### config.mk
export PLATFORM = ihp-sg13g2
export DESIGN_NAME = reaction_timer
export DESIGN_NICKNAME = d
export VERILOG_FILES = /design/src/rtl/reaction_timer.sv
export SDC_FILE = /design/constraint.sdc
export NUM_CORES = 1
export LEC_CHECK = 0
export ABC_CLOCK_PERIOD_IN_PS = 2000
export BUFFER_PORTS_ARGS = -buffer_cell sg13g2_buf_2
export CORE_MARGIN = 18
export CORE_UTILIZATION = 44
export DETAILED_ROUTE_END_ITERATION = 7
export PLACE_DENSITY = 0.68
export SLEW_MARGIN = 20
export SYNTH_ARGS = -nofsm -noshare
export SYNTH_HDL_FRONTEND = slang
export SYNTH_SLANG_ARGS = --single-unit
### constraint.sdc
create_clock -name i_clk -period 2 [get_ports i_clk]
set_clock_uncertainty 0.1 [all_clocks]
set_input_delay 0.2 -clock i_clk [delete_from_list [all_inputs] [get_ports i_clk]]
set_output_delay 0.2 -clock i_clk [all_outputs]
set_load 0.02 [all_outputs]
### src/rtl/reaction_timer.sv
// reaction_timer: timing datapath for the reaction-time test.
//   - two ms wait timers (random wait, fixed penalty wait) on a shared prescaler
//   - exact ms stopwatch with sticky late flag
//   - result capture: last / best, plus optional 4-deep running average
// Optional feature macro: REACTION_AVG_EN (average of last four results).

// One request/done wait timer; counts ms ticks while its request is high.
module rt_wait_timer #(
  parameter int CW = 16
) (
  input  logic          i_clk,
  input  logic          i_rst_n,
  input  logic          i_req,
  input  logic          i_tick,
  input  logic [CW-1:0] i_target,
  output logic          o_done
);
  logic          r_req_q;
  logic [CW-1:0] r_cnt;
  logic [CW-1:0] r_tgt;
  logic          r_done;
  logic          w_rise;
  logic          w_hit;

  assign w_rise = i_req & ~r_req_q;
  assign w_hit  = (r_cnt >= r_tgt);

  // Latch target on request edge, count ticks, flag done one cycle after reaching it.
  always_ff @(posedge i_clk or negedge i_rst_n) begin
    if (!i_rst_n) begin
      r_req_q <= 1'b0;
      r_cnt   <= '0;
      r_tgt   <= '0;
      r_done  <= 1'b0;
    end else begin
      r_req_q <= i_req;
      if (w_rise) begin
        r_tgt <= i_target;
        r_cnt <= '0;
      end else if (i_req && i_tick && !w_hit) begin
        r_cnt <= r_cnt + 1'b1;
      end
      // Rise cycle still sees the previous count/target, so mask it.
      r_done <= i_req & ~w_rise & w_hit;
    end
  end

  assign o_done = r_done;
endmodule

module reaction_timer #(
  parameter int CLK_PER_MS       = 100000,
  parameter int RWAIT_MIN_MS     = 1000,
  parameter int RWAIT_RANGE_BITS = 12,
  parameter int WAIT5_MS         = 5000,
  parameter int LATE_MS          = 1000
) (
  input  logic        i_clk,
  input  logic        i_rst_n,
  input  logic        i_start_rwait,
  input  logic        i_start_wait5,
  input  logic        i_time_clr,
  input  logic        i_time_en,
  input  logic        i_rs_en,
  output logic        o_rwait_done,
  output logic        o_wait5_done,
  output logic        o_time_late,
  output logic [13:0] o_rt_ms,
  output logic [13:0] o_last_ms,
  output logic [13:0] o_best_ms,
  output logic [13:0] o_avg_ms,
  output logic        o_result_valid
);
  localparam int          PW       = (CLK_PER_MS > 1) ? $clog2(CLK_PER_MS) : 1;
  localparam logic [PW-1:0] PMAX   = PW'(CLK_PER_MS - 1);
  localparam int          CW       = 16;
  localparam int          NUM_WAIT = 2;
  localparam logic [13:0] RT_MAX   = 14'd9999;
  localparam logic [13:0] LATE_Q   = 14'(LATE_MS);
  localparam logic [15:0] SEED     = 16'hACE1;

  // ---------------- wait prescaler + LFSR ----------------
  logic [PW-1:0] r_wpre;
  logic          w_wait_tick;
  logic [15:0]   r_lfsr;
  logic          w_lfsr_fb;

  assign w_wait_tick = (r_wpre == PMAX);
  assign w_lfsr_fb   = r_lfsr[15] ^ r_lfsr[13] ^ r_lfsr[12] ^ r_lfsr[10];

  // Free-running ms prescaler shared by the wait timers.
  always_ff @(posedge i_clk or negedge i_rst_n) begin
    if (!i_rst_n)         r_wpre <= '0;
    else if (w_wait_tick) r_wpre <= '0;
    else                  r_wpre <= r_wpre + 1'b1;
  end

  // Maximal-length LFSR; nonzero seed keeps it out of the all-zero lock-up state.
  always_ff @(posedge i_clk or negedge i_rst_n) begin
    if (!i_rst_n) r_lfsr <= SEED;
    else          r_lfsr <= {r_lfsr[14:0], w_lfsr_fb};
  end

  // ---------------- wait timers (lane 0 random, lane 1 penalty) ----------------
  logic [NUM_WAIT-1:0]         w_req;
  logic [NUM_WAIT-1:0]         w_done;
  logic [NUM_WAIT-1:0][CW-1:0] w_tgt;

  assign w_req    = {i_start_wait5, i_start_rwait};
  assign w_tgt[0] = CW'(RWAIT_MIN_MS)
                  + {{(CW-RWAIT_RANGE_BITS){1'b0}}, r_lfsr[RWAIT_RANGE_BITS-1:0]};
  assign w_tgt[1] = CW'(WAIT5_MS);

  genvar g;
  generate
    for (g = 0; g < NUM_WAIT; g++) begin : g_wait
      rt_wait_timer #(.CW(CW)) u_wait (
        .i_clk    (i_clk),
        .i_rst_n  (i_rst_n),
        .i_req    (w_req[g]),
        .i_tick   (w_wait_tick),
        .i_target (w_tgt[g]),
        .o_done   (w_done[g])
      );
    end
  endgenerate

  assign o_rwait_done = w_done[0];
  assign o_wait5_done = w_done[1];

  // ---------------- stopwatch ----------------
  logic [PW-1:0] r_spre;
  logic [13:0]   r_rt;
  logic          r_late;
  logic          w_sw_wrap;
  logic [13:0]   w_rt_inc;

  assign w_sw_wrap = (r_spre == PMAX);
  assign w_rt_inc  = (r_rt == RT_MAX) ? r_rt : r_rt + 14'd1;

  // Clear wins over run; late flag tracks the value rt is about to take.
  always_ff @(posedge i_clk or negedge i_rst_n) begin
    if (!i_rst_n) begin
      r_spre <= '0;
      r_rt   <= '0;
      r_late <= 1'b0;
    end else if (i_time_clr) begin
      r_spre <= '0;
      r_rt   <= '0;
      r_late <= 1'b0;
    end else if (i_time_en) begin
      if (w_sw_wrap) begin
        r_spre <= '0;
        r_rt   <= w_rt_inc;
        r_late <= r_late | (w_rt_inc >= LATE_Q);
      end else begin
        r_spre <= r_spre + 1'b1;
      end
    end
  end

  assign o_rt_ms     = r_rt;
  assign o_time_late = r_late;

  // ---------------- capture ----------------
  logic        r_rs_q;
  logic        r_rs_edge;
  logic [13:0] r_last;
  logic [13:0] r_best;
  logic        r_valid;

  // Registered rising-edge pulse, then capture of the current stopwatch value.
  always_ff @(posedge i_clk or negedge i_rst_n) begin
    if (!i_rst_n) begin
      r_rs_q    <= 1'b0;
      r_rs_edge <= 1'b0;
      r_last    <= '0;
      r_best    <= RT_MAX;
      r_valid   <= 1'b0;
    end else begin
      r_rs_q    <= i_rs_en;
      r_rs_edge <= i_rs_en & ~r_rs_q;
      if (r_rs_edge) begin
        r_last <= r_rt;
        if (r_rt < r_best) r_best <= r_rt;
      end
      // A coincident clear leaves the flag low even though the capture happens.
      if (i_time_clr)     r_valid <= 1'b0;
      else if (r_rs_edge) r_valid <= 1'b1;
    end
  end

  assign o_last_ms      = r_last;
  assign o_best_ms      = r_best;
  assign o_result_valid = r_valid;

`ifdef REACTION_AVG_EN
  logic [3:0][13:0] r_hist;
  logic             r_cap_d;
  logic [13:0]      r_avg;
  logic [15:0]      w_sum;

  assign w_sum = {2'b00, r_hist[0]} + {2'b00, r_hist[1]}
               + {2'b00, r_hist[2]} + {2'b00, r_hist[3]};

  // History shifts with each capture; average follows one cycle later.
  always_ff @(posedge i_clk or negedge i_rst_n) begin
    if (!i_rst_n) begin
      r_hist  <= '0;
      r_cap_d <= 1'b0;
      r_avg   <= '0;
    end else begin
      r_cap_d <= r_rs_edge;
      if (r_rs_edge) r_hist <= {r_hist[2:0], r_rt};
      if (r_cap_d)   r_avg  <= 14'(w_sum >> 2);
    end
  end

  assign o_avg_ms = r_avg;
`else
  assign o_avg_ms = '0;
`endif

endmodule

# After elaboration in Yosys (flattened, before gate mapping)
# Index checks and enable logic that the tools add are counted.
[word_totals]
ff_bits = 149
latch_bits = 0
ramBits = 0
rom_bits = 0
in_bits = 7
output_inout_bits = 60
word_cells = 77
memories = 0
[classes]
addsub = 6
multipliers = 0
div = 0
order_cmp = 4
eq_ne = 3
n_shift = 0
n_mux = 17
bitwise_logic = 16
n_reduce_logical = 13
[op_table]
columns = ["cell", "n"]
rows = [
  ["2-to-1 mux 17 bit", 4],
  ["2-to-1 mux 16 bit", 4],
  ["2-to-1 mux 14 bit", 4],
  ["adder 17 x 1 -> 17 bit (second input constant)", 2],
  ["== test 17 bit (second input constant)", 2],
  ["adder 16 x 1 -> 16 bit (second input constant)", 2],
  [">= comparator 16 x 13 -> 1 bit", 1],
  [">= comparator 16 bit", 1],
  ["adder 14 x 1 -> 14 bit (second input constant)", 1],
  ["== test 14 bit (second input constant)", 1],
  [">= comparator 14 x 10 -> 1 bit (second input constant)", 1],
  ["< comparator 14 bit", 1],
  ["adder 10 x 12 -> 13 bit (first input constant)", 1],
  ["nonzero test 2 bit", 5],
  ["AND 1 bit", 7],
  ["2-to-1 mux 1 bit", 5],
  ["inverter 1 bit", 5],
  ["logical AND 1 bit", 4],
  ["AND reduction 2 bit", 2],
  ["bitwise XOR 1 bit", 3],
  ["zero test 1 bit", 2],
  ["bitwise OR 1 bit", 1],
]

# Longest topological paths before layout
# Gate-level depths: netlist of run 1.
[logic_depth]
ltp_word = 7
depth_mapped = 11
depth_no_buf = 8

# Cells and area by module
# A second synthesis of run 1 with hierarchy kept.
[hier_totals]
cells_unflattened = 847
area_unflattened_um2 = 14817.6
[modules_own_cells]
columns = ["mod", "instances", "cells_per_inst", "area_per_inst_um2", "seq_area_each_um2"]
rows = [
  ["reaction_timer", 1, 433, 8083.1, 4702.9],
  ["rt_wait_timer", 2, 207, 3367.3, 1665.6],
]

# Least setup slack after synthesis of run 1
# Ideal clock, no wire load.
[synth_timing]
path_type = "register to register"
from = "register r_wpre[0]"
to = "register g_wait[1].u_wait.r_cnt[11]"
setup_ns = 0.124
t_arrival_ns = 1.400
required_ns = 1.776
setup_slack_ns = 0.376
path_stages_with_launch = 12
path_buffers = 3
period_less_slack_ns = 1.624
cell_sequence = "dfrbpq_1 -> and4_1 -> and2_2 -> buf_8 -> nand3_1 -> buf_4 -> nor4_2 -> nand4_1 -> buf_4 -> nor3_2 -> xnor2_1 -> nor2_1"
[synth_between]
elab_chain_len = 4
[synth_rtl]
columns = ["item", "line", "rtl"]
rows = [
  ["start: declaration", "83", "logic [PW-1:0] r_wpre;"],
  ["start signal: assignment", "95", "else r_wpre <= r_wpre + 1'b1;"],
  ["== test 17 bit", "88", "assign w_wait_tick = (r_wpre == PMAX);"],
  ["logical AND 1 bit (2 in a row)", "40", "end else if (i_req && i_tick && !w_hit) begin"],
  ["nonzero test 2 bit (no source line)", "n/a", ""],
  ["end signal: assignment", "41", "r_cnt <= r_cnt + 1'b1;"],
  ["end: declaration", "19", "logic [CW-1:0] r_cnt;"],
]
# No other way between the ends.
# A chain may end at the register's enable or synchronous reset.

# Worst setup path in the final report of run 1
[layout_timing]
from = "register r_wpre[0]"
to = "register r_wpre[16]"
[layout_between]
elab_chain_len = 2
word_cells_on_any_way = 3
cone_classes = "1 x add/sub; 1 x eq/ne; 1 x mux"
[layout_rtl]
columns = ["item", "line", "rtl"]
rows = [
  ["adder 17 x 1 -> 17 bit / == test 17 bit (equally long branches)", "95, 88", ""],
  ["2-to-1 mux 17 bit *", "94", "else if (w_wait_tick) r_wpre <= '0;"],
]
# Mark *: on every way between the ends. The rest lies on a longest branch, timed or not.

==> impl_results.md, run 1 <==
* Outcome: finished, violations left
* Failing checks: max-fanout violations
* GRT Residual Overflow at 0
* RSZ-0062 raised after global routing: no
* Clock buffer depth at 3
* Placer Congestion at 0.503
* # diodes at 0
* Port Buf Inserts at 52
* Worst R2R Start: r_wpre[0]
* Rel. slew slack at 88.1%
* Synth top area share at 55.1%
* Initial drt markers at 201
* Hold Vio Cnt, Final at 0
* Drt total wl at 20200 µm
* Initial antenna violation count at 0
* Die width at 208 µm
* Top cells by area, synth: dfrbpq_1, mux2_1, nor2_1, xnor2_1, buf_1
* Die area at 0.0432 mm²
* Slew Limit Fails at 0
* Detail Route Metal3 WL at 8660 µm
* IO Pins at 67
* R2r worst-path depth at 8
* CP required at 2150 ps
* HPWL Detailed at 14800 µm
* Syn. warnings at 1
* Pin count of the biggest net entering global routing at 17
* CTS tree: done
* First-pass GRT wire length at 33500 µm
* Worst-path fanout max at 7
* Post-cts sizing count at 0
* Max IR drop VDD at 4.84 mV
* Main synth FF type: dfrbpq_1
* Wire length on Metal2 at 11400 µm
* Pwr Total at 7.65 mW
* Via/cell ratio at 5.76
* Metal4 Wirelength at 153 µm
* Post-route minimum period at 1800 ps
* Seq. cell area at 0.00715 mm²
* Sequential area share after synthesis at 55.1%
* Post-DR wirelength/cell at 23.2 µm
* Distinct cell type count after synthesis at 37
* Max-cap violation count at 0
* Filler Cell Count at 1628
* Setup Crit Path Kind: reg2reg
* Antenna-violating nets left at 0
* Initial core utilization at 44.5%
* Cell Pwr Density at 503 mW/mm²
* Worst-Skew Late Latency at 370 ps
* Routed vias at 5006
* Post-Synthesis Cells at 729
* Setup Viol. Count Final at 0
* Core area at 0.0291 mm²
* Total global-route track usage at 6.58%
* Fin Setup TNS at 0 ps
* #FFs+latches synth at 146
* Tap cells at 0
* RR Endpoint: r_wpre[16]
* CTS root buf: buf_8
* Area added between synthesis and finish at 17.2%
* Tightest Pin Transition at 299 ps
* Pleak at 961 nW
* Post-synth top area cell: dfrbpq_1
* Fin nets at 864
* H-tree levels at 5
* Final Cell Area at 0.0152 mm²
* Worst min path class: in2async
* Fmax at 0.556 GHz
* DRC Markers at 0
* Crit start category: flip-flop
* Mapped cell area at 0.0130 mm²
* Initial DRT Pass Iterations at 4
* Share of cells above drive strength 1 at 13.2%
* Final worst-path cycle share at 89.9%
* Syn_area_per_cell at 17.8 µm²
* Reg clk slew, reported paths at 30 ps
* Worst setup EP type: flip-flop
* Num CTS Buffers at 49
* Multi-input gate area at 0.00508 mm²
* Post-place instance area at 0.0135 mm²
* Vias in the first global route at 5421
* Die H at 208 µm
* Max-fanout violation count at 1
* Crit path DAT at 1940 ps
* Rows at 45
* Reg-to-reg slack, setup at 200 ps
* Commonest cells in the netlist: dfrbpq_1, nor2_1, buf_1
* Clk sinks at 146
* Most common cell in the netlist: dfrbpq_1
==> stage by stage <==
step                instances  hold WS [ps]  util [%]  setup slack (ps)
floorplan                 742          92.8         -               376
global placement          800           100      46.4               200
detailed placement        800          98.3      46.4               151
CTS                       868          12.5      52.1               143
global route              869          10.0      52.2              50.7
finish                    869         0.284      52.2               202
==> sequential cells by signal (all words and copies together), names as in the netlist <==
signal,cells
g_wait.u_wait.o_done,2
r_wpre,17
r_spre,17
r_lfsr,16
r_rs_q,1
o_result_valid,1
g_wait.u_wait.r_req_q,2
r_rs_edge,1
g_wait.u_wait.r_cnt,32
g_wait.u_wait.r_tgt,14
o_best_ms,14
o_last_ms,14
o_rt_ms,14
o_time_late,1
==> area by class of cell <==
cell class,count,share of cell area [%]
Clock inverter,14,0.501
Clock buffer,49,9.89
Tie cell,14,0.668
Inverter,47,1.68
Sequential cell,146,47.0
Multi-Input combinational cell,477,33.4
Timing Repair Buffer,122,6.82
==> worst max path at each step <==
stage / from / endpoint / slack (ps)
floorplan: r_wpre[0] / g_wait[1].u_wait.r_cnt[11] / 380
global placement: r_wpre[0] / g_wait[1].u_wait.r_cnt[11] / 200
detailed placement: r_wpre[0] / g_wait[1].u_wait.r_cnt[11] / 150
CTS: r_wpre[0] / g_wait[1].u_wait.r_cnt[11] / 140
global route: r_wpre[0] / r_wpre[16] / 50
finish: r_wpre[0] / r_wpre[16] / 200
==> where the power goes <==
group	total (mW)	internal [mW]	switching (mW)
clock network	3.40	2.39	1.01
logic	0.260	0.106	0.154
registers	3.98	3.95	0.0295
total	7.65	6.45	1.20
==> metal layers <==
layer	track usage [%]	up-vias	part of all wire [%]
Metal1	-	2801	-
Metal2	16.3	2175	56
Metal3	10.6	30	43
Metal4	0	0	0.76
Metal5	0	-	0
==> placed cells by master (no fill, tap or decap), types with 11 or more instances in the layout <==
cell type / n
buf_2: 55
nand2b_1: 18
nor2_1: 79
a21oi_1: 22
and4_1: 12
nor4_1: 12
xnor2_1: 33
and2_1: 22
inv_1: 61
nand4_1: 19
nand3_1: 27
tielo: 14
nor3_1: 20
nand2_1: 44
xor2_1: 25
nor2b_1: 18
or2_1: 11
buf_16: 16
mux2_1: 37
buf_8: 33
buf_1: 61
o21ai_1: 31
dfrbpq_1: 146
==> worst max-delay path, stage by stage (launching register included) <==
cell and delay (ps):
dfrbpq_1 220, and4_1 190, and2_2 160, and4_1 220, and4_1 260, nand4_1 230, and2_1 140, o21ai_1 100
o21ai_1 70
==> what timing repair did <==
action,in CTS,in global routing
hold endpoints to repair,10,0
setup buffers,0,1
hold buffers,5,0
endpoints found under the setup margin,0,3
==> logic make-up (layout without fill, tap and decap cells) <==
family / count (synthesis) / count (layout) / share of synthesized area [%]
muxes: 37 / 37 / 5.17
buffers and inverters: 105 / 232 / 5.68
AOI/OAI and AO/OA: 73 / 73 / 5.70
and+or+nand+nor: 309 / 309 / 21.8
xor gates and xnor gates: 58 / 58 / 6.49
other: 1 / 14 / 0.0559
DFF: 146 / 146 / 55.1
No activity file was read; power rests on OpenSTA's default activity.
==> run 2, diff against run 1 <==
ABC_AREA = 1   (was not set)
==> impl_results.md, run 2 <==
* Rel. slew slack at 85.5% (-2.6 points)
* Hold Vio Cnt, Final at 0 (unchanged)
* Fmax at 0.557 GHz (+0.17%)
* Die width at 206 µm (-0.99%)
* Worst setup EP type: flip-flop
* Fin nets at 979 (+13%)
* Share of cells above drive strength 1 at 12.7% (-0.53 points)
* Num CTS Buffers at 49 (unchanged)
* Commonest cells in the netlist: dfrbpq_1, nand2_1, inv_1
* Routed vias at 5566 (+11%)
* Main synth FF type: dfrbpq_1
* Pin count of the biggest net entering global routing at 17 (unchanged)
* Net Sw Power at 1.38 mW (+15%)
* Most common cell in the netlist: dfrbpq_1
* IO Pins at 67 (unchanged)
* Top cells by area, synth: dfrbpq_1, nand2_1, nor2_1, inv_1, nor3_1
* Core area at 0.0282 mm² (-3.3%)
* GRT Residual Overflow at 0 (unchanged)
* Area added between synthesis and finish at 19.0%
* CTS tree: done
* Post-Synthesis Cells at 829 (+14%)
* Crit path DAT at 1940 ps (about the same)
* CP required at 2140 ps (about the same)
* Cells along the critical path: nand3_1, nor2_2, nand3_1, buf_4, nor2_2, nand2_1, nor2_1, nand2_2, nor2_2, xnor2_1, and3_1, o21ai_1
* Post-synth top area cell: dfrbpq_1
* Failing checks: max-fanout violations
* Cell internal pwr at 6.62 mW (+2.8%)
* Max-cap violation count at 0 (unchanged)
* Setup slack after layout at 205 ps (+2.97 ps)
* DRC Markers at 0 (unchanged)
* Port Buf Inserts at 52 (unchanged)
* Rows at 44 (-2.2%)
* Outcome: finished, violations left
* Max IR drop VDD at 7.03 mV (+45%)
* Final worst-path cycle share at 89.8% (-0.15 points)
* Total global-route track usage at 7.09% (+0.51 points)
* Drt total wl at 21600 µm (+7.2%)
* First-pass GRT wire length at 35800 µm (+6.9%)
* Synth top area share at 56.5% (+1.4 points)
* Sequential share of power at 51.9% (-0.2 points)
* Crit start category: flip-flop
* Initial antenna violation count at 0 (unchanged)
* Die H at 206 µm (-0.99%)
* Syn_area_per_cell at 15.3 µm² (-14%)
* Clock power share at 42.5% (-2.0 points)
* Max reg flops at 32 (unchanged)
* Initial drt markers at 263 (+31%)
* Most frequent cells in the layout: inv_1, dfrbpq_1, nand2_1, nor2_1
* Initial DRT Pass Iterations at 4 (unchanged)
* #FFs+latches synth at 146 (unchanged)
* Placer Congestion at 0.491 (-2.3%)
* Clk sinks at 146 (unchanged)
* Top cell by count, worst path: nor2_2
* Sequential area share after synthesis at 56.5% (+1.4 points)
* Worst min path class: in2async
* Worst Path Buf+Inv at 1 (+1)
* Syn. warnings at 1 (unchanged)
* Worst-path fanout max at 6 (-1)
* Vias in the first global route at 5836 (+7.7%)
* Post-route minimum period at 1800 ps (-2.97 ps)
* Setup Crit Path Kind: reg2reg
* # diodes at 0 (unchanged)
* DP Worst Slack at 198 ps (+47.1 ps)
* Slew Limit Fails at 0 (unchanged)
* Die area at 0.0423 mm² (-2.0%)
* Cell Pwr Density at 531 mW/mm² (+5.6%)
* Setup Viol. Count Final at 0 (unchanged)
* Initial core utilization at 45.0% (+0.43 points)
* Post-DR wirelength/cell at 22.0 µm (-5.3%)
* Distinct cell type count after synthesis at 31 (-16%)
* CTS root buf: buf_8
* Largest regs: g_wait.u_wait.r_cnt x32, r_spre x17, r_wpre x17
* RSZ-0062 raised after global routing: no
* Clock buffer depth at 3 (unchanged)
* Via/cell ratio at 5.66 (-1.8%)
* Comb pwr share at 5.6% (+2.2 points)
* HPWL Detailed at 16200 µm (+9.5%)
* Antenna-violating nets left at 0 (unchanged)
* Tightest Pin Transition at 364 ps (+64.8 ps)
* Slowest stage cell on the critical path: dfrbpq_1
* Largest Register: g_wait.u_wait.r_cnt
* Worst-Skew Late Latency at 370 ps (about the same)
* Reg clk slew, reported paths at 30 ps (about the same)
* H-tree levels at 5 (unchanged)
* Max-fanout violation count at 1 (unchanged)
* Fin Setup TNS at 0 ps (unchanged)
* Pleak at 910 nW (-5.3%)
* Final core utilization at 53.5% (+1.3 points)
* Net Sw Frac at 17.2% (+1.6 points)
* Critical path's top delay family: simple AND/OR/NAND/NOR gates
* Mapped cell area at 0.0127 mm² (-2.4%)
* Tap cells at 0 (unchanged)
* Critical Path Max Stage Delay at 250 ps (about the same)
[run 2: changes by cell type after synthesis, moves of 22 or more]
cell / before / now
a21oi_1: 22 / 51
inv_1: 47 / 132
mux2_1: 37 / 1
nor2_1: 79 / 101
xor2_1: 25 / 2
nor3_1: 20 / 54
nand2_1: 44 / 134
[run 2: cell type report]
cell class | instances | area (µm²)
clock buffers | 49 | 1500
clock inverters | 14 | 76.2
fillers | 1568 | 13100
inverters | 133 | 726
multi-input cells | 514 | 4530
flip-flops and latches | 146 | 7150
tie cells | 14 | 102
repair buffers | 114 | 987
[run 2: path summary, 6_finish.rpt]
check / slack (ps) / start / to / cells after the start
hold reg to reg: 110 / r_lfsr[1] / r_lfsr[2] / 0
setup reg to reg: 200 / o_rt_ms[2] / o_time_late / 12
min in group i_clk: 110 / r_lfsr[1] / r_lfsr[2] / 0
max in group asynchronous: 1180 / i_rst_n / o_rt_ms[3] / 4
hold / removal: 110 / i_rst_n / r_lfsr[11] / 2
setup / recovery: 200 / o_rt_ms[2] / o_time_late / 12
[run 2: per-layer routing]
layer   part of all wire [%]  routed length (µm)  GRT usage [%]  vias to the layer above
Metal1                     -                   -              -                     3057
Metal2                    52               11200           16.6                     2448
Metal3                    47               10100           12.1                       61
Metal4                   1.7                 368          0.126                        0
Metal5                     0                   0              0                        -
[run 2: power groups by stage]
stage | combinational (mW) | clock, mW | sequential [mW]
floorplan | 0.244 | 0 | 4.19
global placement | 0.430 | 0 | 4.18
detailed placement | 0.437 | 0 | 4.18
CTS | 0.448 | 3.43 | 4.16
global route | 0.507 | 3.58 | 4.17
finish | 0.448 | 3.40 | 4.15
[run 2: kinds of logic (layout without fill, tap and decap cells)]
logic type	after synthesis	after routing	share of synthesized area, %
multiplexers	1	1	0.143
AND/OR/NAND/NOR	392	392	25.7
XOR/XNOR	17	17	1.95
buffers and inverters	168	310	7.79
other	1	14	0.0573
AO/OA/AOI/OAI	104	104	7.90
flip-flops	146	146	56.5
[run 2: through the flow]
step           total power, mW  instances  hold slack, ps  cell area, µm²
3_5_place_dp              4.62        914            98.8           13400
2_1_floorplan             4.43        842            93.1           12800
3_3_place_gp              4.61        914             103           13400
6_report                  8.01        984             107           15100
4_1_cts                   8.04        983             112           15100
5_1_grt                   8.26        984             117           15100
[run 2: worst register-to-register path, delay by kind of cell (launching register included)]
family | cells | stage delay (ps)
xor gates and xnor gates | 1 | 120
buffers and inverters | 1 | 110
and+or+nand+nor | 9 | 1040
DFF | 1 | 250
AOI/OAI and AO/OA | 1 | 50
[run 2: repair_timing]
item / 4_1_cts / 5_1_grt
hold endpoints to repair: 11 / 0
setup buffers: 0 / 1
resized for setup: 0 / 2
hold buffers: 6 / 0
endpoints found under the setup margin: 0 / 10
==> run 3, diff against run 2 <==
PLACE_DENSITY = 0.67   (was 0.68)
SYNTH_HIERARCHICAL = 1   (was not set)
==> impl_results.md, run 3 <==
* Failing checks: max-fanout violations
* Clock buffer depth at 3 (unchanged)
* Critical Path Max Stage Delay at 240 ps (about the same)
* Syn_area_per_cell at 15.0 µm² (-2.1%)
* Fin Setup TNS at 0 ps (unchanged)
* Crit start category: flip-flop
* Setup Viol. Count Final at 0 (unchanged)
* Commonest cells in the netlist: nand2_1, dfrbpq_1, inv_1
* Worst min path class: in2async
* RR Endpoint: o_time_late
* Synth top area share at 53.4% (-3.1 points)
* Sequential area share after synthesis at 53.4% (-3.1 points)
* Fmax at 0.542 GHz (-2.7%)
* CTS root buf: buf_8
* Distinct cell type count after synthesis at 30 (-3.2%)
* RSZ-0062 raised after global routing: no
* Largest regs: g_wait.u_wait/r_cnt x32, g_wait.u_wait/r_tgt x32
* Worst hold slack at 82.2 ps (-24.9 ps)
* DRC Markers at 0 (unchanged)
* Final worst-path cycle share at 92.3% (+2.5 points)
* Worst Setup EP: o_time_late
* Antenna-violating nets left at 0 (unchanged)
* Post-place instance area at 0.0159 mm² (+19%)
* Placed cell count at 1116 (+22%)
* Slowest stage cell on the critical path: dfrbpq_1
* Top cell by count, worst path: nand2_2
* Die area at 0.0488 mm² (+15%)
* Vias in the first global route at 6923 (+19%)
* Reg clk slew, reported paths at 30 ps (about the same)
* Crit path DAT at 2000 ps (+60 ps)
* Rel. slew slack at 86.7% (+1.2 points)
* IO Pins at 67 (unchanged)
* Most frequent cells in the layout: nand2_1, dfrbpq_1, inv_1, nor2_1, buf_1
* Initial core utilization at 45.0% (+0.073 points)
* Filler Cell Count at 1895 (+21%)
* Max-fanout violation count at 1 (unchanged)
* Main synth FF type: dfrbpq_1
* Cells along the critical path: nand3_1, nor2_2, nand4_1, nor2_2, nand4_1, inv_2, nand2_2, xnor2_1, nor2_1, nand2_2, nand2_2, nand2_2
* Syn. warnings at 5 (+4)
* Initial antenna violation count at 0 (unchanged)
* Drt total wl at 24700 µm (+14%)
* Initial drt markers at 303 (+15%)
* Die width at 221 µm (+7.4%)
* Placer Congestion at 0.440 (-10%)
* First-pass GRT wire length at 41300 µm (+15%)
* Most common cell in the netlist: nand2_1
* Reg-to-reg slack, setup at 150 ps (-50 ps)
* Worst R2R Start: o_rt_ms[1]
* Mapped cell area at 0.0151 mm² (+19%)
* Die H at 221 µm (+7.4%)
* Clk sinks at 164 (+12%)
* Setup Crit Path Kind: reg2reg
* Fin nets at 1179 (+20%)
* Max-cap violation count at 0 (unchanged)
* Tap cells at 0 (unchanged)
* Share of cells above drive strength 1 at 12.9% (+0.16 points)
* CP required at 2150 ps (about the same)
* Post-synth top area cell: dfrbpq_1
* Hold Vio Cnt, Final at 0 (unchanged)
* Final core utilization at 52.3% (-1.2 points)
* R2r worst-path depth at 12 (unchanged)
* GRT Residual Overflow at 0 (unchanged)
* CTS tree: done
* Pin count of the biggest net entering global routing at 17 (unchanged)
* #FFs+latches synth at 164 (+12%)
* Slew Limit Fails at 0 (unchanged)
* Core area at 0.0334 mm² (+19%)
* Worst-path fanout max at 6 (unchanged)
* Top cells by area, synth: dfrbpq_1, nand2_1, nor2_1, inv_1, nand3_1
* Max IR drop VDD at 11.0 mV (+56%)
* Num CTS Buffers at 49 (unchanged)
* Initial DRT Pass Iterations at 4 (unchanged)
* Tightest Pin Transition at 333 ps (-31.2 ps)
* Pleak at 1090 nW (+20%)
* Final Cell Area at 0.0175 mm² (+16%)
* Post-Synthesis Cells at 1006 (+21%)
* Post-DR wirelength/cell at 21.1 µm (-4.1%)
* Via/cell ratio at 5.72 (+1.1%)
* HPWL Detailed at 18300 µm (+13%)
* Rows at 48 (+9.1%)
* Port Buf Inserts at 52 (unchanged)
* # diodes at 0 (unchanged)
* Post-route minimum period at 1850 ps (+50.7 ps)
* Outcome: finished, violations left
* H-tree levels at 5 (unchanged)
* Area added between synthesis and finish at 16.2%
* Routed vias at 6714 (+21%)
* Total global-route track usage at 6.95% (-0.14 points)
* Post-CTS Setup Inserts at 0 (unchanged)
* Worst-Skew Late Latency at 370 ps (about the same)
* Crit path from: o_rt_ms[1]
* Most common cell after layout, fill and taps aside: nand2_1
* Worst setup EP type: flip-flop
* Cell Pwr Density at 511 mW/mm² (-3.8%)
* Final Non-Filler Cells at 1174 (+19%)
==> run 3: changes by cell type after synthesis, moves of 7 or more <==
| cell | delta |
|---|---|
| a22oi_1 | +9 |
| xnor2_1 | +11 |
| nand2_1 | +79 |
| mux2_1 | +7 |
| o21ai_1 | +18 |
| nand4_1 | +7 |
| a21oi_1 | -11 |
| nand3_1 | +19 |
| nand2_2 | +9 |
| dfrbpq_1 | +18 |
==> run 3: logic make-up after synthesis <==
family / after synthesis / synth area share (%)
AOI/OAI and AO/OA: 117 / 7.41
DFF: 164 / 53.4
xor gates and xnor gates: 30 / 2.89
other: 2 / 0.0964
buffers and inverters: 176 / 7.40
and+or+nand+nor: 509 / 27.9
muxes: 8 / 0.964
==> run 3: critical path: cells and delay by family, from the launching register on <==
family,cells,cell delay [ps]
XOR/XNOR,1,130
buffers and inverters,1,70
flip-flops,1,240
AND/OR/NAND/NOR,10,1190
==> run 3: final cells by class <==
type / instances / area [µm²] / area share (%)
sequential: 164 / 8030 / 45.9
multi-input combinational: 664 / 5890 / 33.7
clock buffer: 49 / 1500 / 8.59
timing repair buffer: 127 / 1070 / 6.14
inverter: 133 / 735 / 4.20
tie: 33 / 240 / 1.37
clock inverter: 4 / 21.8 / 0.124
==> run 3: repair_timing <==
action	CTS	global route
resized for setup	0	1
hold endpoints to repair	9	0
hold buffers	5	0
setup endpoints to repair	0	6
==> run 3: per-stage QoR <==
step,setup slack [ps],power [mW]
3_3_place_gp,261,5.50
5_1_grt,23.3,9.26
2_1_floorplan,354,5.27
3_5_place_dp,199,5.52
4_1_cts,166,8.99
6_report,154,8.94
==> run 3: how the worst min path moves through the flow <==
stage,to
6_report,r_lfsr[10]
5_1_grt,r_lfsr[10]
4_1_cts,r_lfsr[10]
3_5_place_dp,r_lfsr[3]
3_3_place_gp,r_lfsr[3]
2_1_floorplan,r_lfsr[7]
==> run 3: where the power goes <==
group | internal, mW | switching [mW]
registers | 4.70 | 0.131
logic | 0.256 | 0.405
clock network | 2.38 | 1.07
total | 7.33 | 1.61
==> run 3: layer usage <==
metal / up-vias / track usage [%] / wire length, µm
Metal1: 3660 / - / -
Metal2: 2952 / 17.4 / 13400
Metal3: 102 / 11.1 / 10800
Metal4: 0 / 0 / 488
Metal5: - / 0 / 0
